==> config.mk <==
export PLATFORM = asap7
export DESIGN_NAME = dmem_arbiter
export DESIGN_NICKNAME = d
export VERILOG_FILES = /design/src/rtl/dmem_arb_pkg.sv /design/src/rtl/dmem_arb_sel.sv /design/src/rtl/dmem_arbiter.sv
export SDC_FILE = /design/constraint.sdc
export NUM_CORES = 1
export LEC_CHECK = 0
export ABC_AREA = 0
export BUFFER_PORTS_ARGS = -buffer_cell BUFx2_ASAP7_75t_R
export CAP_MARGIN = 20
export CORE_ASPECT_RATIO = 1.2
export CORE_MARGIN = 0.75
export CORE_UTILIZATION = 45
export CORNER = WC
export DETAILED_ROUTE_END_ITERATION = 6
export PLACE_DENSITY = 0.89
export SLEW_MARGIN = 10
export SYNTH_ARGS = -nofsm -noshare
export SYNTH_HDL_FRONTEND = slang
export SYNTH_SLANG_ARGS = --single-unit
==> constraint.sdc <==
# times in ps, capacitances in fF
create_clock -name Clk -period 1051 [get_ports Clk]
set_input_delay 210.2 -clock Clk [delete_from_list [all_inputs] [get_ports Clk]]
set_output_delay 210.2 -clock Clk [all_outputs]
set_load 3 [all_outputs]
==> src/rtl/dmem_arb_pkg.sv <==
// Shared types and constants for the data-memory arbiter.
// Build option: DMEM_ARB_RR_EN selects round-robin arbitration.
package dmem_arb_pkg;

  typedef enum logic [1:0] {
    ARB    = 2'd0,
    HOLD_A = 2'd1,
    HOLD_B = 2'd2
  } arbState_t;

  localparam logic [1:0] OWN_NONE = 2'd0;
  localparam logic [1:0] OWN_A    = 2'd1;
  localparam logic [1:0] OWN_B    = 2'd2;

  localparam logic [2:0] HOLD_MAX = 3'd4;

endpackage

==> src/rtl/dmem_arb_sel.sv <==
// Combinational request select: requests, state, pointer in; grants out.
// Build option: DMEM_ARB_RR_EN adds the round-robin pointer input.
module dmem_arb_sel
  import dmem_arb_pkg::*;
(
  input  logic       AReq,
  input  logic       BReq,
  input  logic [1:0] State,
`ifdef DMEM_ARB_RR_EN
  input  logic       RrPtr,
`endif
  output logic [1:0] Gnt
);

  // Grant vector: bit 0 = A, bit 1 = B; a hold locks out the other port
  always_comb begin
    Gnt = 2'b00;
    unique case (1'b1)
      (State == HOLD_A): Gnt[0] = AReq;
      (State == HOLD_B): Gnt[1] = BReq;
      default: begin
`ifdef DMEM_ARB_RR_EN
        if (AReq && BReq)
          Gnt = RrPtr ? 2'b10 : 2'b01;
        else
          Gnt = {BReq, AReq};
`else
        Gnt = {BReq & ~AReq, AReq};
`endif
      end
    endcase
  end

endmodule

==> src/rtl/dmem_arbiter.sv <==
// Two-port arbiter in front of a single-ported registered data memory.
// Build option: DMEM_ARB_RR_EN switches ARB from fixed to round-robin.
module dmem_arbiter
  import dmem_arb_pkg::*;
#(
  parameter int MEM_AW = 10
) (
  input  logic              Clk,
  input  logic              Reset,
  input  logic              AReq,
  input  logic              BReq,
  input  logic [31:0]       AAddr,
  input  logic [31:0]       BAddr,
  input  logic              AWrite,
  input  logic              BWrite,
  input  logic [31:0]       AWrData,
  input  logic [31:0]       BWrData,
  input  logic              ALock,
  input  logic              BLock,
  output logic              AGnt,
  output logic              BGnt,
  output logic              ARdValid,
  output logic              BRdValid,
  output logic [31:0]       ARdData,
  output logic [31:0]       BRdData,
  output logic              AAddrErr,
  output logic              BAddrErr,
  output logic [MEM_AW-1:0] MemAddr,
  output logic              MemWrite,
  output logic [31:0]       MemWrData,
  input  logic [31:0]       MemRdData
);

  arbState_t   stateQ, stateD;
  logic [2:0]  cntQ, cntD;
  logic [1:0]  ownerQ;
  logic        badQ;
  logic        aErrQ, bErrQ;
  logic [31:0] aDataQ, bDataQ;
  logic [1:0]  selGnt;
  logic        aBad, bBad;
  logic [31:0] rdWord;

`ifdef DMEM_ARB_RR_EN
  logic        ptrQ;
`endif

  assign aBad = (|AAddr[1:0]) | (|AAddr[31:MEM_AW+2]);
  assign bBad = (|BAddr[1:0]) | (|BAddr[31:MEM_AW+2]);

  dmem_arb_sel uSel (
    .AReq  (AReq),
    .BReq  (BReq),
    .State (stateQ),
`ifdef DMEM_ARB_RR_EN
    .RrPtr (ptrQ),
`endif
    .Gnt   (selGnt)
  );

  assign AGnt = selGnt[0] & ~Reset;
  assign BGnt = selGnt[1] & ~Reset;

  assign MemAddr   = BGnt ? BAddr[MEM_AW+1:2]
                          : AAddr[MEM_AW+1:2];
  assign MemWrData = BGnt ? BWrData : AWrData;
  assign MemWrite  = (AGnt & AWrite & ~aBad)
                   | (BGnt & BWrite & ~bBad);

  assign rdWord   = badQ ? 32'd0 : MemRdData;
  assign ARdValid = (ownerQ == OWN_A) & ~Reset;
  assign BRdValid = (ownerQ == OWN_B) & ~Reset;
  assign ARdData  = Reset    ? 32'd0
                  : ARdValid ? rdWord : aDataQ;
  assign BRdData  = Reset    ? 32'd0
                  : BRdValid ? rdWord : bDataQ;
  assign AAddrErr = aErrQ & ~Reset;
  assign BAddrErr = bErrQ & ~Reset;

  // Lock FSM: enter hold on a locked win, leave on unlock or timeout
  always_comb begin
    stateD = stateQ;
    cntD   = cntQ;
    unique case (stateQ)
      ARB: begin
        cntD = 3'd0;
        if (AGnt && ALock) begin
          stateD = HOLD_A;
          cntD   = 3'd1;
        end else if (BGnt && BLock) begin
          stateD = HOLD_B;
          cntD   = 3'd1;
        end
      end
      HOLD_A: begin
        if (!ALock || cntQ >= HOLD_MAX) begin
          stateD = ARB;
          cntD   = 3'd0;
        end else begin
          cntD = cntQ + 3'd1;
        end
      end
      HOLD_B: begin
        if (!BLock || cntQ >= HOLD_MAX) begin
          stateD = ARB;
          cntD   = 3'd0;
        end else begin
          cntD = cntQ + 3'd1;
        end
      end
      default: begin
        stateD = ARB;
        cntD   = 3'd0;
      end
    endcase
  end

  // State, in-flight load tag, error pulses and held read data
  always_ff @(posedge Clk) begin
    if (Reset) begin
      stateQ <= ARB;
      cntQ   <= 3'd0;
      ownerQ <= OWN_NONE;
      badQ   <= 1'b0;
      aErrQ  <= 1'b0;
      bErrQ  <= 1'b0;
      aDataQ <= 32'd0;
      bDataQ <= 32'd0;
    end else begin
      stateQ <= stateD;
      cntQ   <= cntD;
      if (AGnt && !AWrite)
        ownerQ <= OWN_A;
      else if (BGnt && !BWrite)
        ownerQ <= OWN_B;
      else
        ownerQ <= OWN_NONE;
      badQ  <= BGnt ? bBad : aBad;
      aErrQ <= AGnt & aBad;
      bErrQ <= BGnt & bBad;
      if (ARdValid)
        aDataQ <= rdWord;
      if (BRdValid)
        bDataQ <= rdWord;
    end
  end

`ifdef DMEM_ARB_RR_EN
  // Round-robin pointer moves to the port that lost
  always_ff @(posedge Clk) begin
    if (Reset)
      ptrQ <= 1'b0;
    else if (AGnt)
      ptrQ <= 1'b1;
    else if (BGnt)
      ptrQ <= 1'b0;
  end
`endif

endmodule

; Word-level counts from Yosys, hierarchy flattened
; Cells that the tools add are included.
[word_totals]
reg_bits = 74
inputBits = 168
out_inout_bits = 113
wordCells = 77
[op_classes]
n_addsub = 1
order_cmp = 1
n_eq_ne = 7
mux = 22
bitwise = 20
n_reduce_logical = 17
[ops]
columns = operator, count
row1 = $mux W32, 6
row2 = $reduce_or A20 Y1, 2
row3 = $and A1 B1 Y1, 13
row4 = $mux W10, 1
row5 = $mux W2, 5
row6 = $pmux W3 S3, 1
row7 = $mux W3, 2
row8 = $pmux W2 S3, 1
row9 = $reduce_or A2 Y1, 3
row10 = $mux W1, 5
row11 = $eq A2 B1 Y1 const B, 2
row12 = $eq A2 B2 Y1 const B, 2
row13 = $logic_and A1 B1 Y1, 4
row14 = $logic_not A1 Y1, 4
row15 = $ne A2 B2 Y1 const B, 2
row16 = $not A1 Y1, 4
row17 = $add A3 B1 Y3 const B, 1
row18 = $ge A3 B3 Y1 const B, 1
row19 = $ne A3 B3 Y1 const B, 1
row20 = $or A1 B1 Y1, 3
row21 = $reduce_and A3 Y1, 1
row22 = $logic_not A2 Y1, 1
row23 = $logic_or A1 B1 Y1, 2
row24 = $pmux W1 S2, 1

; Longest topological paths before layout
; Gate-level depths: netlist of the first run.
[logic_depth]
word_depth = 8
depth_mapped = 6
mapped_depth_nobuf = 4

; By module
; A second synthesis of the first run with hierarchy kept.
[hier_totals]
hier_cells = 487
area_unflattened_um2 = 55.768
[by_module_without_submodules]
columns = mod, n_inst, cells_each, area_per_inst_um2, seq_area_each_um2
row1 = dmem_arbiter, 1, 482, 55.287, 21.578
row2 = dmem_arb_sel, 1, 5, 0.481, 0.000

; Worst setup path before layout of the first run
; Ideal clock, no wire load.
[synth_timing]
kind = input to output
start = input AAddr[28]
end = output MemWrite
arrival_ps = 433.6
slack_ps = 407.2
cell_stages = 4
cell_sequence = OR4x1 -> OR5x2 -> NOR3x1 -> AO33x2
[synth_between]
elab_chain_len = 5
[synth_rtl]
columns = item, line
row1 = "start, declared", dmem_arbiter.sv:12  ; input logic [31:0] AAddr,
row2 = $reduce_or A20 Y1, dmem_arbiter.sv:48  ; assign aBad = (|AAddr[1:0]) | (|AAddr[31:MEM_AW+2]);
row3 = $or A1 B1 Y1, dmem_arbiter.sv:48
row4 = $not A1 Y1, dmem_arbiter.sv:67  ; assign MemWrite = (AGnt & AWrite & ~aBad)
row5 = $and A1 B1 Y1, dmem_arbiter.sv:67
row6 = $or A1 B1 Y1, dmem_arbiter.sv:68  ; | (BGnt & BWrite & ~bBad);
row7 = "end, declared", dmem_arbiter.sv:29  ; output logic MemWrite,
; No other way between the ends.

; Worst setup path after layout of the first run
[layout_timing]
start = register ownerQ[1]
end = output BRdData[7]
[layout_between]
elab_chain_len = 4
[layout_rtl]
columns = item, line
row1 = "start, declared", dmem_arbiter.sv:36  ; logic [1:0] ownerQ;
row2 = "start signal, assigned", dmem_arbiter.sv:123  ; ownerQ <= OWN_NONE;
row3 = "start signal, assigned", dmem_arbiter.sv:133  ; ownerQ <= OWN_A;
row4 = "start signal, assigned", dmem_arbiter.sv:135  ; ownerQ <= OWN_B;
row5 = $eq A2 B2 Y1, dmem_arbiter.sv:72  ; assign BRdValid = (ownerQ == OWN_B) & ~Reset;
row6 = $and A1 B1 Y1, dmem_arbiter.sv:72
row7 = $mux W32 (2 in series), -
row8 = "end, declared", dmem_arbiter.sv:25  ; output logic [31:0] BRdData,
; No other way between the ends.

==> results of run 1 <==
-- through the flow --
step                setup WS [ps]  utilization  total power, mW  area, um2
detailed placement            257        0.631            0.115       75.7
CTS                           235        0.645            0.154       77.4
floorplan                     407            -           0.0986       55.4
global placement              262        0.631            0.115       75.7
finish                        232        0.645            0.154       77.4
global route                  209        0.645            0.158       77.4
-- power groups by stage --
stage / clock [mW] / sequential (mW) / combinational, mW
finish: 0.0417 / 0.0710 / 0.0416
global route: 0.0438 / 0.0711 / 0.0432
CTS: 0.0418 / 0.0710 / 0.0416
detailed placement: 0 / 0.0736 / 0.0415
global placement: 0 / 0.0735 / 0.0410
floorplan: 0 / 0.0731 / 0.0256
-- worst paths after layout --
path | start | to | cells after the start | slack, ps
worst max register to register | ownerQ[1] | bDataQ[5] | 5 | 552
worst min register to register | aDataQ[25] | aDataQ[25] | 2 | 94
worst min-delay path | aDataQ[25] | aDataQ[25] | 2 | 94
worst max-delay path | ownerQ[1] | BRdData[7] | 6 | 232
-- sequential cells by signal (all words and copies together), names as in the netlist --
signal  flops
aDataQ     32
badQ        1
bDataQ     32
ownerQ      2
bErrQ       1
cntQ        3
stateQ      2
aErrQ       1
-- worst max-delay path, cell delays in order, from the launching register on --
cell and delay [ps]:
DFFHQNx1 95, INVx1 27, NAND2x1 111, BUFx5 127, AO21x1 48, AND3x1 45
BUFx2 43
-- synth_stat cells --
library cell / number / area [um2]
AND2x2: 5 / 0.437
AND2x6: 1 / 0.175
AND3x1: 74 / 6.47
AND4x1: 1 / 0.102
AO21x1: 107 / 9.36
AO32x1: 2 / 0.233
AO33x2: 1 / 0.146
AOI211x1: 1 / 0.175
BUFx2: 39 / 2.84
BUFx4f: 1 / 0.117
BUFx6f: 1 / 0.146
DFFHQNx1: 74 / 21.6
INVx1: 11 / 0.481
INVx3: 1 / 0.0729
MAJx2: 2 / 0.262
NAND2x1: 67 / 5.86
NOR2x1: 3 / 0.262
NOR3x1: 1 / 0.160
OA211x2: 3 / 0.350
OA21x2: 43 / 4.39
OR3x1: 3 / 0.262
OR4x1: 7 / 0.714
OR5x1: 3 / 0.350
OR5x2: 2 / 0.262
XOR2x2: 1 / 0.160
-- layer usage --
metal  routed length [um]  global-route usage  vias to the layer above
M4                    267              0.0904                      151
M1                      -                   -                     2103
M2                    505               0.228                     2709
M3                    792               0.252                      506
M5                    128              0.0620                        2
M7                      0                   0                        -
M6                      0                   0                        0
-- layout make-up --
| cell class | count | area [um2] | area share |
|---|---|---|---|
| Sequential cell | 74 | 21.6 | 0.279 |
| Clock inverter | 3 | 0.262 | 0.00339 |
| Clock buffer | 13 | 1.39 | 0.0179 |
| Multi-Input combinational cell | 327 | 30.1 | 0.389 |
| Timing Repair Buffer | 286 | 20.9 | 0.270 |
| Inverter | 12 | 0.554 | 0.00716 |
| Tap cell | 88 | 2.57 | 0.0332 |
-- kinds of logic (layout without fill, tap and decap cells) --
logic type      count (synthesis)  in the layout
xor+xnor                        1              1
buf+inv                        53            314
flops                          74             74
compound gates                157            157
fa+ha+maj                       2              2
simple gates                  167            167
==> flow_metrics.py, run 1 <==
metrics = {
    "synth": {
        "synth.yosys.seq_area_share": 0.390,
        "synth-compound-area-share": 0.265,
        "syn-cell-area_um2": 55.4,
        "synthesis.nets": 622,
        "ys_types": 25,
        "ys_ff_latch": 74,
        "synth-simple-area-share": 0.272,
        "synth_fa_ha_area_frac": 0.00474,
        "synth_cells": 454,
        "syn_avg_cell_area_um2": 0.122,
        "synth_warnings": 1,
        "synth_xor_area_frac": 0.00290,
        "synth_comb_area_leader": "simple AND/OR/NAND/NOR gates",
    },
    "drt": {
        "drt_iter0_markers": 149,
        "routedWlPerCell_um": 2.11,
        "vias": 5471,
        "final_antenna_net_count": 0,
        "drc": 0,
        "viasPerCell": 6.81,
        "routed_wl_mm": 1.69,
        "dr.pass1.iters": 4,
    },
    "place": {
        "routabilityCongestion": 0.673,
        "port_buffers": 280,
        "dpl.cell_count": 787,
        "dp_hpwl_mm": 1.39,
    },
    "clock_tree": {
        "cts-htree-levels": 3,
        "clk_latency_ps": 92,
        "clockBufferDepth": 2,
        "cts_buffers": 9,
        "clockRootBuffer": "BUFx4",
        "postCtsSetupBuffers": 0,
        "numClockSinks": 74,
        "hold_buffers": 0,
        "ctsResizeCount": 0,
        "cts_tree": "done",
        "clk_pin_slew_ps": 35,
    },
    "grt": {
        "grt_pass1_vias": 5439,
        "grt_pass1_wl_mm": 2.58,
        "gr-total-overflow": 0,
        "grt_max_degree": 48,
        "track_usage": 0.129,
    },
    "power": {
        "p_sw_mw": 0.0443,
        "p_int_mw": 0.109,
        "p_clk_frac": 0.270,
        "pwr-share-comb": 0.270,
        "netSwitchingFraction": 0.287,
        "pwr-share-seq": 0.460,
        "power.density_nw_per_um2": 1990,
        "vdd_drop_max_mv": 1.03,
        "leakagePower_nw": 961,
    },
    "critical_path": {
        "critPathRequiredTime_ps": 841,
        "critPathLaunchType": "flop",
        "worstSetupPathType": "reg -> out",
        "worst_setup_path_end_kind": "output port",
        "crit_arrival_ps": 608,
        "crit_path_max_fanout": 47,
    },
    "min_path": {
        "hold_class": "reg -> reg",
    },
    "layout": {
        "final_common_cell": "BUFx2",
        "layout_common_cells": "BUFx2 (287), AO21x1 (107), AND3x1 (74)",
        "area.growth.synth_to_final_pct": 39.8,
        "n_fill_cell": 628,
        "fin_cells": 803,
        "antenna_cells": 0,
        "nets": 878,
        "drive_gt1_frac": 0.506,
    },
    "floorplanning": {
        "rows": 44,
        "core_um2": 120,
        "pin_count": 281,
        "die_area_um2": 159,
        "dieWidth_um": 11.6,
        "die_h_um": 13.7,
        "start_util": 0.462,
    },
    "timing": {
        "relSlewSlack": 0.237,
        "min_period_over_period": 0.779,
        "tns_ps": 0,
        "clock.fmax_ghz": 1.22,
        "finalHoldViolCount": 0,
        "finalSetupViolations": 0,
        "rsz0062_at_grt": "false",
        "fin_hold_ws_ps": 94.5,
        "slew_violations": 0,
        "tightestPinTransition_ps": 244,
        "min_period_ps": 819,
        "skew_ps": 7.11,
    },
    "run": {
        "drv_cap": 0,
    },
    "run_status": {
        "status": "completed",
    },
}
Note: power is estimated with default switching activity, not from simulation.
==> inputs of run 2 (changes only) <==
==> constraint.sdc (replaced) <==
# times in ps, capacitances in fF
create_clock -name Clk -period 820 [get_ports Clk]
set_input_delay 164 -clock Clk [delete_from_list [all_inputs] [get_ports Clk]]
set_output_delay 164 -clock Clk [all_outputs]
set_load 3 [all_outputs]
==> flow_metrics.py, run 2 (synthesized netlist as in run 1, its figures left out) <==
metrics = {
    "power": {
        "p_int_mw": 0.145,
        "power_mw": 0.202,
        "p_clk_frac": 0.286,
        "p_sw_mw": 0.0567,
        "leakagePower_nw": 966,
        "vdd_drop_max_mv": 1.27,
        "power.density_nw_per_um2": 2610,
        "netSwitchingFraction": 0.280,
        "pwr-share-comb": 0.264,
        "pwr-share-seq": 0.451,
    },
    "grt": {
        "grt_pass1_vias": 5403,
        "grt_pass1_wl_mm": 2.52,
        "gr-total-overflow": 0,
        "track_usage": 0.125,
        "grt_max_degree": 67,
    },
    "timing": {
        "tns_ps": 0,
        "rsz0062_at_grt": "false",
        "min_period_over_period": 0.852,
        "skew_ps": 7.18,
        "tightestPinTransition_ps": 277,
        "fin_hold_ws_ps": 94.0,
        "min_period_ps": 699,
        "relSlewSlack": 0.134,
        "finalSetupViolations": 0,
        "finalHoldViolCount": 0,
        "clock.fmax_ghz": 1.43,
        "slew_violations": 0,
    },
    "layout": {
        "nets": 877,
        "area.growth.synth_to_final_pct": 40.0,
        "drive_gt1_frac": 0.505,
        "final_common_cell": "BUFx2",
        "antenna_cells": 0,
        "layout_common_cells": "BUFx2 (282), AO21x1 (107), AND3x1 (74)",
        "final_core_util": 0.646,
        "n_fill_cell": 658,
        "reg_top3": "aDataQ: 32 flops, bDataQ: 32 flops, cntQ: 3 flops",
    },
    "critical_path": {
        "crit_arrival_ps": 535,
        "path_cells": "INVx1 -> MAJx2 -> OA21x2 -> AO21x1 -> BUFx2",
        "cpMaxStageDelayCell": "MAJx2",
        "rr_endpoint": "badQ",
        "critPathLaunchType": "flop",
        "worst_path_largest_cell_delay_ps": 130,
        "crit_path_max_fanout": 44,
        "regToRegSetupSlack_ps": 397,
        "worst_setup_path_end_kind": "output port",
        "reg2reg_from": "stateQ[0]",
        "critPathRequiredTime_ps": 656,
        "cp_top_family": "adder cells",
        "worstSetupPathType": "reg -> out",
        "crit_buf_inv": 2,
        "r2r_cells": 4,
    },
    "run_status": {
        "status": "completed",
    },
    "drt": {
        "dr.pass1.iters": 4,
        "vias": 5491,
        "drc": 0,
        "drt_iter0_markers": 176,
        "routed_wl_mm": 1.67,
        "viasPerCell": 6.86,
        "final_antenna_net_count": 0,
        "routedWlPerCell_um": 2.08,
    },
    "clock_tree": {
        "cts-htree-levels": 3,
        "ctsResizeCount": 0,
        "clockRootBuffer": "BUFx4",
        "clockBufferDepth": 2,
        "clk_latency_ps": 91,
        "cts_tree": "done",
        "postCtsSetupBuffers": 0,
        "hold_buffers": 0,
        "numClockSinks": 74,
        "clk_pin_slew_ps": 34,
        "cts_buffers": 9,
    },
    "floorplanning": {
        "die_area_um2": 159,
        "die_h_um": 13.7,
        "core_um2": 120,
        "start_util": 0.462,
        "dieWidth_um": 11.6,
        "pin_count": 281,
        "rows": 44,
    },
    "min_path": {
        "holdCritStartpoint": "aDataQ[4]",
        "hold_class": "reg -> reg",
        "holdPathEnd": "aDataQ[4]",
        "hold_depth": 2,
    },
    "place": {
        "routabilityCongestion": 0.677,
        "port_buffers": 280,
        "dp_hpwl_mm": 1.35,
    },
    "run": {
        "drv_cap": 0,
    },
}
==> run 2: cell count changes in the layout (fill, tap and decap cells not counted), sizes merged <==
cell | before | now
BUF | 299 | 297
==> run 2: worst max path at each step <==
stage               from            end  slack [ps]  depth (start not counted)
2_1_floorplan  AAddr[28]       MemWrite         269                          4
6_report       stateQ[0]  MemWrData[23]         121                          5
3_5_place_dp       Reset   MemWrData[2]         159                          7
5_1_grt        stateQ[0]  MemWrData[25]         110                          5
3_3_place_gp       Reset  MemWrData[23]         169                          7
4_1_cts        stateQ[0]   MemWrData[2]         130                          5
==> run 2: through the flow <==
step,cell area [um2],setup slack [ps],instances
5_1_grt,77.5,110,801
3_3_place_gp,75.7,169,786
2_1_floorplan,55.4,269,454
3_5_place_dp,75.7,159,786
4_1_cts,77.5,130,801
6_report,77.5,121,801
==> run 2: worst reg2reg max path, stage by stage (launching register included) <==
cell,delay (ps)
DFFHQNx1,113
INVx1,47
MAJx2,117
OR4x1,87
OA211x2,55
==> run 2: power groups by stage <==
stage | registers [mW] | clock network (mW) | logic (mW)
final | 0.0911 | 0.0578 | 0.0533
after global placement | 0.0944 | 0 | 0.0524
after detailed placement | 0.0944 | 0 | 0.0529
after global routing | 0.0912 | 0.0609 | 0.0551
after CTS | 0.0911 | 0.0584 | 0.0530
after floorplan | 0.0936 | 0 | 0.0327
==> run 2: layout make-up <==
class	count	area [um2]	area share
timing repair buffer	285	20.9	0.269
inverter	12	0.554	0.00715
sequential	74	21.6	0.278
clock buffer	12	1.55	0.0199
multi-input combinational	327	30.1	0.389
tap	88	2.57	0.0331
clock inverter	3	0.248	0.00320
==> run 2: metal layers <==
layer / vias to the layer above / global-route usage / wire length, um
M7: - / 0 / 0
M6: 0 / 0 / 0
M5: 2 / 0.0634 / 132
M4: 151 / 0.0803 / 255
M3: 533 / 0.239 / 752
M2: 2705 / 0.233 / 527
M1: 2100 / - / -
==> inputs of run 3 (changes only) <==
--- a/config.mk
+++ b/config.mk
@@ -7,13 +7,12 @@
 export LEC_CHECK = 0
 export ABC_AREA = 0
 export BUFFER_PORTS_ARGS = -buffer_cell BUFx2_ASAP7_75t_R
-export CAP_MARGIN = 20
 export CORE_ASPECT_RATIO = 1.2
 export CORE_MARGIN = 0.75
 export CORE_UTILIZATION = 45
 export CORNER = WC
 export DETAILED_ROUTE_END_ITERATION = 6
-export PLACE_DENSITY = 0.89
+export PLACE_DENSITY = 0.9
 export SLEW_MARGIN = 10
 export SYNTH_ARGS = -nofsm -noshare
 export SYNTH_HDL_FRONTEND = slang
==> flow_metrics.py, run 3 (synthesized netlist as in run 1, its figures left out) <==
metrics = {
    "layout": {
        "reg_top3": "aDataQ: 32 flops, bDataQ: 32 flops, cntQ: 3 flops",
        "antenna_cells": 0,
        "final_area_um2": 78.5,
        "drive_gt1_frac": 0.506,
        "final_core_util": 0.654,
        "fin_cells": 802,
        "final_common_cell": "BUFx2",
        "area.growth.synth_to_final_pct": 41.7,
        "layout_common_cells": "BUFx2 (280), AO21x1 (107), AND3x1 (74)",
        "nets": 877,
    },
    "critical_path": {
        "crit_arrival_ps": 533,
        "worstSetupPathType": "reg -> out",
        "reg2reg_from": "stateQ[0]",
        "critPathLaunchType": "flop",
        "regToRegSetupSlack_ps": 400,
        "worst_setup_path_end_kind": "output port",
        "crit_start": "stateQ[0]",
        "crit_path_max_fanout": 44,
        "r2r_cells": 4,
        "worstSetupEndpoint": "MemWrData[15]",
        "critPathRequiredTime_ps": 656,
        "rr_endpoint": "badQ",
    },
    "power": {
        "vdd_drop_max_mv": 2.12,
        "power.density_nw_per_um2": 2790,
        "leakagePower_nw": 983,
        "power_mw": 0.219,
    },
    "place": {
        "routabilityCongestion": 0.656,
        "dpl.cell_count": 786,
        "placed_area_um2": 75.8,
        "dp_hpwl_mm": 1.34,
        "port_buffers": 280,
    },
    "floorplanning": {
        "rows": 44,
        "start_util": 0.462,
        "dieWidth_um": 11.6,
        "die_h_um": 13.7,
        "pin_count": 281,
        "core_um2": 120,
        "die_area_um2": 159,
    },
    "clock_tree": {
        "cts_buffers": 9,
        "postCtsSetupBuffers": 0,
        "numClockSinks": 74,
        "clockRootBuffer": "BUFx4",
        "clk_pin_slew_ps": 37,
        "cts-htree-levels": 3,
        "clk_latency_ps": 91,
        "cts_tree": "done",
        "clockBufferDepth": 2,
        "ctsResizeCount": 0,
        "hold_buffers": 0,
    },
    "drt": {
        "vias": 5358,
        "drt_iter0_markers": 163,
        "wl_m2_um": 523,
        "drc": 0,
        "wl_m3_um": 739,
        "final_antenna_net_count": 0,
        "routed_wl_mm": 1.64,
        "dr.pass1.iters": 4,
        "routedWlPerCell_um": 2.04,
        "m4_length_um": 257,
        "viasPerCell": 6.68,
    },
    "timing": {
        "relSlewSlack": 0.255,
        "min_period_over_period": 0.850,
        "clock.fmax_ghz": 1.44,
        "tns_ps": 0,
        "skew_ps": 7.16,
        "finalHoldViolCount": 0,
        "slew_violations": 0,
        "rsz0062_at_grt": "false",
        "tightestPinTransition_ps": 239,
        "finalSetupViolations": 0,
        "min_period_ps": 697,
    },
    "grt": {
        "track_usage": 0.125,
        "gr-total-overflow": 0,
        "grt_pass1_vias": 5255,
        "grt_max_degree": 65,
        "grt_pass1_wl_mm": 2.51,
    },
    "run_status": {
        "status": "completed",
    },
    "run": {
        "drv_cap": 0,
    },
    "min_path": {
        "hold_class": "reg -> reg",
    },
}
[run 3: critical path, stage by stage, from the launching register on]
cell and delay, ps:
DFFHQNx1 112, INVx1 49, MAJx2 129, OA21x2 71, AO21x1 27, BUFx2 37
[run 3: final cells by class]
type                    count  area, um2
well taps                  88       2.57
inverters                  12      0.554
fillers                   645       41.5
flip-flops and latches     74       21.6
multi-input cells         327       30.1
repair buffers            285       20.9
clock buffers              14       2.32
clock inverters             2      0.394
[run 3: report_power, final]
| part | total, mW | switching, mW | internal (mW) | leakage (nW) |
|---|---|---|---|---|
| clock | 0.0750 | 0.0296 | 0.0454 | 48.0 |
| sequential | 0.0911 | 0.00232 | 0.0886 | 195 |
| combinational | 0.0530 | 0.0254 | 0.0269 | 741 |
| total | 0.219 | 0.0573 | 0.161 | 983 |
[run 3: worst min-delay path by stage]
stage / start / to / cells after the start
floorplan: cntQ[1] / cntQ[2] / 2
CTS: aDataQ[4] / aDataQ[4] / 2
finish: aDataQ[5] / aDataQ[5] / 2
global route: ALock / stateQ[0] / 2
global placement: aDataQ[24] / aDataQ[24] / 2
detailed placement: aDataQ[5] / aDataQ[5] / 2
[run 3: through the flow]
stage | hold WS, ps | setup WS (ps)
after floorplan | 91.9 | 269
after global placement | 93.2 | 167
after detailed placement | 93.0 | 164
after CTS | 93.4 | 132
after global routing | 91.7 | 105
final | 93.6 | 123
[run 3: routing by layer]
metal | track usage | part of all wire
M2 | 0.234 | 0.32
M3 | 0.236 | 0.45
M4 | 0.0851 | 0.16
M5 | 0.0586 | 0.068
M6 | 0 | 0
M7 | 0 | 0.0031
